==> src/rtl/output_limit_ctrl_pkg.sv <==
// Shared types and constants for the output-limit controller that gates
// hs IO reads from the application output FIFO.
package output_limit_ctrl_pkg;

    localparam int LIMIT_WIDTH_DEF = 16;
    localparam int AVAIL_WIDTH_DEF = 17;

    typedef enum logic {
        ST_IDLE = 1'b0,
        ST_SEND = 1'b1
    } state_t;

    // Vendor-command address of the register-output-limit request.
    localparam logic [7:0] VC_REG_OUTPUT_LIMIT = 8'h85;

endpackage

==> src/rtl/output_limit_ctrl_updown_counter.sv <==
// Up/down word counter that saturates at all-ones and raises a sticky
// overflow flag when an increment arrives at the maximum.
module updown_counter #(
    parameter int WIDTH = 17
) (
    input  logic             clk,
    input  logic             rst,
    input  logic             inc,
    input  logic             dec,
    output logic [WIDTH-1:0] count,
    output logic             overflow
);

    always_ff @(posedge clk) begin
        if (rst) begin
            count    <= '0;
            overflow <= 1'b0;
        end else if (inc && !dec) begin
            if (count == '1) begin
                overflow <= 1'b1;
            end else begin
                count <= count + WIDTH'(1);
            end
        end else if (dec && !inc && (count != '0)) begin
            count <= count - WIDTH'(1);
        end
    end

endmodule

==> src/rtl/output_limit_ctrl.sv <==
// Snapshots the buffered-word count on a register-limit strobe and then lets
// the hs IO FSM read exactly that many words from the output FIFO.
module output_limit_ctrl
    import output_limit_ctrl_pkg::*;
#(
    parameter int LIMIT_WIDTH = LIMIT_WIDTH_DEF,
    parameter int AVAIL_WIDTH = AVAIL_WIDTH_DEF
) (
    input  logic                   IFCLK,
    input  logic                   rst,
    input  logic                   output_mode_limit,
    input  logic                   reg_output_limit,
    input  logic                   fifo_wr_en,
    input  logic                   fifo_empty,
    input  logic                   rd_req,
    output logic                   fifo_rd_en,
    output logic [LIMIT_WIDTH-1:0] output_limit,
    output logic                   output_limit_not_done,
    output logic                   err_overflow,
    output logic                   state_dbg
);

    // Handshake: a word moves from the FIFO exactly in a cycle where
    // fifo_rd_en is high; rd_req is the hs IO's per-cycle request and
    // fifo_empty the FIFO's "no word available" flag.

    localparam logic [AVAIL_WIDTH-1:0] SNAP_MAX = AVAIL_WIDTH'({LIMIT_WIDTH{1'b1}});

    logic [AVAIL_WIDTH-1:0] avail;
    logic [LIMIT_WIDTH-1:0] snap;
    state_t                 state_q, state_d;
    logic [LIMIT_WIDTH-1:0] remaining_q, remaining_d;
    logic [LIMIT_WIDTH-1:0] limit_q, limit_d;
    logic                   not_done_q, not_done_d;

    updown_counter #(
        .WIDTH(AVAIL_WIDTH)
    ) u_avail (
        .clk     (IFCLK),
        .rst     (rst),
        .inc     (fifo_wr_en),
        .dec     (fifo_rd_en),
        .count   (avail),
        .overflow(err_overflow)
    );

    // The grant cannot exceed what output_limit can express.
    always_comb begin
        if (avail > SNAP_MAX) begin
            snap = '1;
        end else begin
            snap = avail[LIMIT_WIDTH-1:0];
        end
    end

    always_comb begin
        fifo_rd_en = 1'b0;
        if (!rst && rd_req && !fifo_empty) begin
            if (!output_mode_limit) begin
                fifo_rd_en = 1'b1;
            end else if ((state_q == ST_SEND) && (remaining_q != '0)) begin
                fifo_rd_en = 1'b1;
            end
        end
    end

    always_comb begin
        state_d     = state_q;
        remaining_d = remaining_q;
        limit_d     = limit_q;
        not_done_d  = not_done_q;
        case (state_q)
            ST_IDLE: begin
                if (reg_output_limit) begin
                    if (output_mode_limit) begin
                        limit_d     = snap;
                        remaining_d = snap;
                        if (snap != '0) begin
                            state_d    = ST_SEND;
                            not_done_d = 1'b1;
                        end
                    end else begin
                        limit_d = '0;
                    end
                end
            end
            ST_SEND: begin
                // Leaving limited mode abandons the grant; output_limit stays
                // so the host can still read what was granted.
                if (!output_mode_limit) begin
                    state_d     = ST_IDLE;
                    remaining_d = '0;
                    not_done_d  = 1'b0;
                end else if (fifo_rd_en) begin
                    remaining_d = remaining_q - LIMIT_WIDTH'(1);
                    if (remaining_q == LIMIT_WIDTH'(1)) begin
                        state_d    = ST_IDLE;
                        not_done_d = 1'b0;
                    end
                end
            end
            default: begin
                state_d = ST_IDLE;
            end
        endcase
    end

    always_ff @(posedge IFCLK) begin
        if (rst) begin
            state_q     <= ST_IDLE;
            remaining_q <= '0;
            limit_q     <= '0;
            not_done_q  <= 1'b0;
        end else begin
            state_q     <= state_d;
            remaining_q <= remaining_d;
            limit_q     <= limit_d;
            not_done_q  <= not_done_d;
        end
    end

    assign output_limit          = limit_q;
    assign output_limit_not_done = not_done_q;
    assign state_dbg             = state_q;

endmodule
==> config.mk <==
export PLATFORM = ihp-sg13g2
export DESIGN_NAME = output_limit_ctrl
export DESIGN_NICKNAME = d
export VERILOG_FILES = /design/src/rtl/output_limit_ctrl_pkg.sv /design/src/rtl/output_limit_ctrl_updown_counter.sv /design/src/rtl/output_limit_ctrl.sv
export SDC_FILE = /design/constraint.sdc
export NUM_CORES = 1
export LEC_CHECK = 0
export BUFFER_PORTS_ARGS = -buffer_cell sg13g2_buf_4
export CAP_MARGIN = 20
export CORE_AREA = 25 25 132 135
export DETAILED_ROUTE_END_ITERATION = 7
export DIE_AREA = 0 0 157 160
export GPL_ROUTABILITY_DRIVEN = 0
export PLACE_DENSITY = 0.74
export SYNTH_ARGS = -nofsm -noshare
export SYNTH_HDL_FRONTEND = slang
export SYNTH_SLANG_ARGS = --single-unit
==> constraint.sdc <==
create_clock -name IFCLK -period 1.83 [get_ports IFCLK]
set_clock_uncertainty 0.1 [all_clocks]
set_input_delay 0.366 -clock IFCLK [delete_from_list [all_inputs] [get_ports IFCLK]]
set_output_delay 0.366 -clock IFCLK [all_outputs]
set_load 0.02 [all_outputs]
==> flow_results.org, run 1 <==
** Floorplanning
- Width of the die :: 157 um
- Core area :: 11280 um2
- The initialized floorplan defines 28 standard-cell rows.
- Top Ports :: 27
- The floorplan step defined a die boundary enclosing 25120 um2.
- Tap insertion was completed with 0 tapcells.
- Once the floorplan was initialized, standard cells occupied 53.86% of the core.
- In this run the vertical extent of the chip is 160 um.

** Critical path
- Data arrives at the worst endpoint at 1740 ps.
- Endpoint kind of the worst setup timing path :: register
- For the worst setup path, the data required time is 1840 ps.
- Startpoint types :: register
- Path type of the worst setup path :: register to register
- Along the worst path, the maximum fanout reaches 8.

** STA
- Share of the cycle needed by the critical path after routing :: 94.74%
- Max-slew headroom :: 89.26%
- Setup violations remaining at the end of the flow were counted as 0.
- The number of max-fanout violations in the final report came to 0.
- Minimum clock period after layout :: 1734 ps
- Upper clock frequency limit :: 0.5768 GHz
- For the pin with the worst max-slew slack, the measured transition is 269.4 ps.
- The number of failing hold endpoints at the final stage is 0.
- The max-slew violation count came to 0.

** Synth
- Counting flops and latches in the post-synthesis netlist gives 52.
- Combinational family with the most area after synthesis :: simple AND/OR/NAND/NOR gates
- In this run the mean area of a mapped cell was 14.67 um2.
- Library cells used by synthesis :: 35
- Portion of the post-synthesis area used by sequential elements :: 41.94%
- The synthesized netlist devotes 17.64% of its cell area to compound gates.
- Proportion of synthesized area in mux cells :: 4.780%
- The synthesized netlist devotes 27.45% of its cell area to simple gates.
- After Yosys synthesis, XOR and XNOR cells account for 0.4780% of the synthesized area.
- Gate count of the mapped netlist :: 414
- For this run, the number of Yosys warnings is 1.
- Summing every instance area after synthesis gives 6075 um2.

** Flow run
- The tool flagged a number of max-cap violations equal to 0.

** Clock tree
- In this run, post-CTS hold repair placed 0 buffers.
- TritonCTS built the clock tree.
- The clock drives 52 sinks.
- Number of buffers on the longest clock path :: 2
- After clock tree synthesis, the clock-pin slew on the worst setup and hold paths is 60 ps.
- Root Buffer Master :: sg13g2_buf_4
- The H-tree was split into 3 levels.
- Clock tree synthesis inserted a total of 9 buffers.
- The clock reaches the later pin of the worst-skew pair after 240 ps.

** Routing
- For this run, design rule violations remaining after detail routing come to 0.
- Count of TritonRoute iterations in the first routing pass :: 4
- For this block, wires on Metal2 add up to 6127 um.
- Using the TritonRoute via totals, the vias-per-cell ratio works out to 6.176.
- Total Routed Length :: 12560 um
- Summed over all nets, wire length on Metal3 after detailed routing comes to 5921 um.
- First DRT Iteration DRCs :: 265
- Once detail routing completed, the nets flagged for antenna violations numbered 0.
- Total number of vias :: 3267
- Dividing the detail-routed wire length by the instance count gives 23.74 um.
- Metal4 routed WL :: 513 um

** Cells and area
- NumNets Final :: 534
- Relative to the synthesized area, the layout overhead comes to 16.73%.
- Share of final-layout standard cells stronger than drive strength 1 :: 10.02%
- The number of antenna diodes in the final layout is 0.
- Once layout is done, the placed cells without fillers occupy 7091 um2.
- Fillcell total :: 619

** Power and ir drop
- Power Dens Cells :: 463.6 nW/um2
- Across the VDD grid, the largest voltage drop is 7.027 mV.
- Overall Power :: 3.287 mW
- The analysis attributes to cell leakage a power of 289.7 nW.

** Placed design
- Estimated wirelength of the detail-placed design :: 9886 um
- Placed standard-cell area :: 6887 um2
- In this run the tool buffered the top-level ports with 26 buffer cells.

** Worst hold path
- In this run the worst hold path is classified as input port to register.

** Global route
- The number of antenna violations at the first check in global routing came to 0.
- The via count of the first global-routing pass was 3193.
- In the global route stage, overall resource usage came out at 6.943%.
- Wire length of the first global-routing pass :: 19890 um
- Entering global routing, the biggest net connects 9 pins.
- Aggregate global routing overflow :: 0

** Outcome
- The run finished with clean final reports.
[registers in the layout, indices dropped and copies added (netlist names)]
signal	flops
state_dbg	1
output_limit	16
output_limit_not_done	1
u_avail.count	17
remaining_q	16
u_avail.overflow	1
[Yosys cell counts, drive strengths merged]
library cell | instances | share of area (%)
a21o | 2 | 0.42
a21oi | 40 | 6.2
a221oi | 2 | 0.48
a22oi | 30 | 5.4
and2 | 9 | 1.3
and3 | 5 | 1.0
and4 | 5 | 1.2
buf | 28 | 5.2
dfrbpq | 52 | 42
dlygate4sd2 | 2 | 0.48
inv | 21 | 1.9
mux2 | 16 | 4.8
nand2 | 17 | 2.0
nand2b | 6 | 0.99
nand3 | 9 | 1.3
nand3b | 6 | 1.3
nand4 | 13 | 2.3
nor2 | 70 | 8.4
nor2b | 15 | 2.2
nor3 | 12 | 1.8
nor4 | 8 | 2.0
o21ai | 35 | 5.2
or2 | 4 | 0.60
or3 | 1 | 0.21
or4 | 3 | 0.75
tiehi | 1 | 0.12
xnor2 | 2 | 0.48
[routing by layer]
metal,global-route usage (%),up-vias,part of all wire (%)
Metal1,-,1682,-
Metal2,16.61,1489,49
Metal3,11.45,96,47
Metal4,0.1786,0,4.1
Metal5,0,-,0
[per-stage QoR]
step                hold slack [ps]  setup TNS [ps]  setup slack, ps  std cells  utilization (%)
floorplan                     185.5               0            310.0        465                -
global placement              188.4               0            114.5        513            61.07
detailed placement            195.8               0            74.32        513            61.07
CTS                           153.1               0            30.73        526            62.42
global route                  146.7          -32.15           -13.22        529            62.87
finish                        164.2               0            96.25        529            62.87
[timing repair]
| action | 4_1_cts | 5_1_grt |
|---|---|---|
| setup buffers | 0 | 3 |
| resized for setup | 0 | 7 |
| setup endpoints to repair | 0 | 9 |
[report_power, final]
part	switching (mW)	internal, mW
logic	0.571	0.431
registers	0.111	1.72
clock network	0.261	0.188
total	0.942	2.34
[critical path: stages (launching register included)]
cell and delay (ps):
sg13g2_dfrbpq_1 240, sg13g2_nor4_1 290, sg13g2_nand3_1 220, sg13g2_nor4_2 200
sg13g2_or3_2 210, sg13g2_buf_8 110, sg13g2_buf_1 80, sg13g2_nand3_1 80
sg13g2_a21oi_1 90
[layout make-up]
cell class,instances,area (um2),share of cell area (%)
Clock inverter,4,21.77,0.3071
Inverter,21,114.3,1.612
Clock buffer,9,130.6,1.842
Sequential cell,52,2551,35.98
Timing Repair Buffer,81,816.5,11.51
Tie cell,52,377.4,5.322
Multi-Input combinational cell,310,3079,43.42
[path summary, 6_finish.rpt]
path / slack [ps] / endpoint / cells after the start / startpoint
setup / recovery: 100 / u_avail.count[0] / 8 / u_avail.count[4]
hold reg to reg: 210 / u_avail.overflow / 2 / u_avail.overflow
setup reg to reg: 100 / u_avail.count[0] / 8 / u_avail.count[4]
hold / removal: 160 / u_avail.count[16] / 2 / rst
[cells in the final DEF (no fill, tap or decap), types with 4 or more instances in the layout]
cell              n
sg13g2_and3_1     4
sg13g2_tiehi     52
sg13g2_nand3b_1   6
sg13g2_nor2_1    70
sg13g2_a22oi_1   30
sg13g2_inv_1     25
sg13g2_nand2b_1   5
sg13g2_buf_1     50
sg13g2_nor4_2     4
sg13g2_dfrbpq_1  50
sg13g2_nand2_1   17
sg13g2_nor2b_1   15
sg13g2_o21ai_1   35
sg13g2_and2_1     9
sg13g2_nand3_1    9
sg13g2_nor4_1     4
sg13g2_and4_1     5
sg13g2_or2_1      4
sg13g2_nand4_1   13
sg13g2_nor3_1    11
sg13g2_mux2_1    16
sg13g2_a21oi_1   38
sg13g2_buf_4     38
[cells by family after synthesis]
group	after synthesis
xor gates and xnor gates	2
AOI/OAI and AO/OA	109
other	1
muxes	16
buffers and inverters	51
and+or+nand+nor	183
DFF	52
Power figures use the tool's default switching activity.
==> run 2: changes to the inputs <==
Settings changed: ABC_CLOCK_PERIOD_IN_PS set to 1830, CORE_AREA 25 25 132 135 to 18 18 121 124, DIE_AREA 0 0 157 160 to 0 0 139 142, PLACE_DENSITY 0.74 to 0.79.
==> run 2 against run 1 <==
  * Die area shrank 21%
  * Utilization is 4.6 points higher
  * Combinational power is essentially flat
  * Routed wire length down 5.0%
  * Sequential power barely moved
  * Register-to-register slack gained 50 ps
  * Highest routed layer unchanged
==> flow_results.org, run 2 (synthesis results as in run 1) <==
** STA
- The number of max-fanout violations in the final report was 0.
- Final number of setup-violating endpoints :: 0
- The worst path meets setup with 63.46 ps of slack.
- The final critical path takes up 96.53% of the cycle.
- Measured against its own limit, the worst slew margin works out to 90.64%.
- The max-slew violation count came to 0.
- Upper clock frequency limit :: 0.5661 GHz
- Setup repair after global routing left no endpoint under its margin.
- Minimum clock period after layout :: 1767 ps
- Transition time at the pin with the least slew margin :: 234.6 ps
- The number of failing hold endpoints at the final stage was 0.
- Summed over all failing endpoints, the final setup total negative slack is 0 ps.

** Floorplanning
- Measured along the y axis, the die boundary spans 142 um.
- Number of well taps :: 0
- Core area :: 10480 um2
- From left edge to right edge, the die measures 139 um.
- Once the floorplan was initialized, standard cells occupied 57.94% of the core.
- For this design the top-level I/O count stands at 27.
- The floorplan has 27 rows.
- Area enclosed by the die boundary :: 19740 um2

** Critical path
- Worst path cell trace :: nor4_2 -> and3_2 -> a21o_1 -> buf_1 -> inv_1 -> buf_4
- For the worst setup path, the data required time is 1360 ps.
- The worst register-to-register path has a setup slack of 150 ps.
- Path type of the worst setup path :: register to output port
- The critical path starts at remaining_q[4].
- Startpoint types :: register
- Launch instance of the worst register-to-register path :: remaining_q[4]
- Max Fanout on Critical Path :: 5
- Arrival time at the worst endpoint :: 1300 ps
- In this design, the stage delay of the slowest critical-path cell is 230 ps.
- On the critical path, the stage with the largest delay is an instance of sg13g2_dfrbpq_1.
- The worst setup path is captured at an output port.

** Clock tree
- Number of buffers on the longest clock path :: 2
- Cts hold-fix bufs :: 0
- Clock H-tree levels :: 3
- TritonCTS created 9 clock buffers.
- Clk sinks :: 52
- Clock insertion delay at the later pin of the skew report :: 240 ps
- Clock tree from TritonCTS :: built
- The tree is rooted in a sg13g2_buf_4.
- Clock-pin slew reported for the worst setup and hold paths after clock tree synthesis :: 60 ps

** Power and ir drop
- Summed over all cells, the static leakage comes to 243.2 nW.
- Power Dens Cells :: 462.5 nW/um2
- Worst ir drop on vdd :: 3.267 mV

** Cells and area
- Layout overhead on the synthesized area :: 16.49%
- After the last flow step, the layout net total stands at 533.
- Final antenna diode count :: 0
- Counting flops per register, the top entry is u_avail.count.
- Share of final-layout standard cells stronger than drive strength 1 :: 9.470%
- Flip-flop count of the largest register, all copies and words added :: 17
- Fillcell total :: 549
- Commonest non-fill, non-tap cell in the layout :: sg13g2_nor2_1
- The top cell types in the final layout, fill and taps aside, are sg13g2_nor2_1, sg13g2_tiehi, sg13g2_dfrbpq_1.

** Placed design
- Pre-CTS setup slack :: 98.04 ps
- After legalization and detailed placement, the total HPWL measured 9380 um.
- Port Buffer Count :: 26

** Worst hold path
- The tightest min-delay check is of the input port to register type.
- Startpoint of the lowest-slack hold path :: rst

** Routing
- The pre-antenna-repair detailed-routing pass consisted of 4 iterations.
- Total Routed Length :: 11940 um
- Number of remaining DRC errors :: 0
- Detailed-route vias per instance :: 6.087
- Routed wire length per instance :: 22.61 um
- Total number of vias :: 3214
- First DRT Iteration DRCs :: 247
- In this run the remaining antenna-violating nets after routing total 0.

** Outcome
- Outcome :: finished clean

** Global route
- GRT Util Overall :: 8.699%
- The via count of the first global-routing pass came to 3331.
- Entering global routing, the biggest net connects 9 pins.
- The number of antenna violations at the first check in global routing was 0.
- The first global-routing pass estimated 19840 um of wire.
- Global routing finished with a remaining overflow of 0.

** Flow run
- Count of maximum capacitance violations :: 0
run 2: changes by cell type in the layout (fill, tap and decap cells not counted), sizes merged:
cell / previous run / this run
buf: 90 / 89
run 2: area by class of cell:
cell class / count / area, um2 / area share [%]
clock inverters: 4 / 21.77 / 0.3077
flip-flops and latches: 52 / 2549 / 36.03
multi-input cells: 310 / 3077 / 43.49
inverters: 21 / 114.3 / 1.615
tie cells: 52 / 377.4 / 5.333
repair buffers: 80 / 805.6 / 11.38
clock buffers: 9 / 130.6 / 1.846
run 2: worst max-delay path: cells and delay by family (launching register included):
| kind | cells | cell delay [ps] |
|---|---|---|
| simple gates | 2 | 420 |
| flops | 1 | 230 |
| buf+inv | 3 | 260 |
| compound gates | 1 | 150 |
run 2: repair_timing:
item	4_1_cts	5_1_grt
resized for setup	1	3
setup buffers	0	5
endpoints found under the setup margin	1	2
pin swaps	0	2
run 2: power by group:
| group | switching [mW] | internal (mW) |
|---|---|---|
| Sequential | 0.117 | 1.72 |
| Combinational | 0.550 | 0.437 |
| Clock | 0.256 | 0.188 |
run 2: per-layer routing:
| metal | wire, um | part of all wire (%) | global-route usage, % | vias up |
|---|---|---|---|---|
| Metal5 | 0 | 0 | 0 | - |
| Metal4 | 579 | 4.8 | 0 | 0 |
| Metal3 | 5459 | 46 | 13.39 | 96 |
| Metal2 | 5900 | 49 | 22.68 | 1452 |
| Metal1 | - | - | - | 1666 |
run 2: stage by stage:
step	std cells	power [mW]	util, %	area (um2)	hold slack (ps)
2_1_floorplan	465	2.536	-	6445	185.5
3_3_place_gp	510	2.772	65.51	6868	185.7
3_5_place_dp	510	2.798	65.51	6868	194.3
4_1_cts	523	3.242	67.06	7031	150.5
5_1_grt	528	3.439	67.50	7076	144.0
6_report	528	3.273	67.50	7076	164.9
run 2: final timing paths:
kind	endpoint	cells past startpoint
max	fifo_rd_en	6
min	u_avail.count[16]	2
max reg2reg	u_avail.count[10]	9
min reg2reg	u_avail.overflow	2
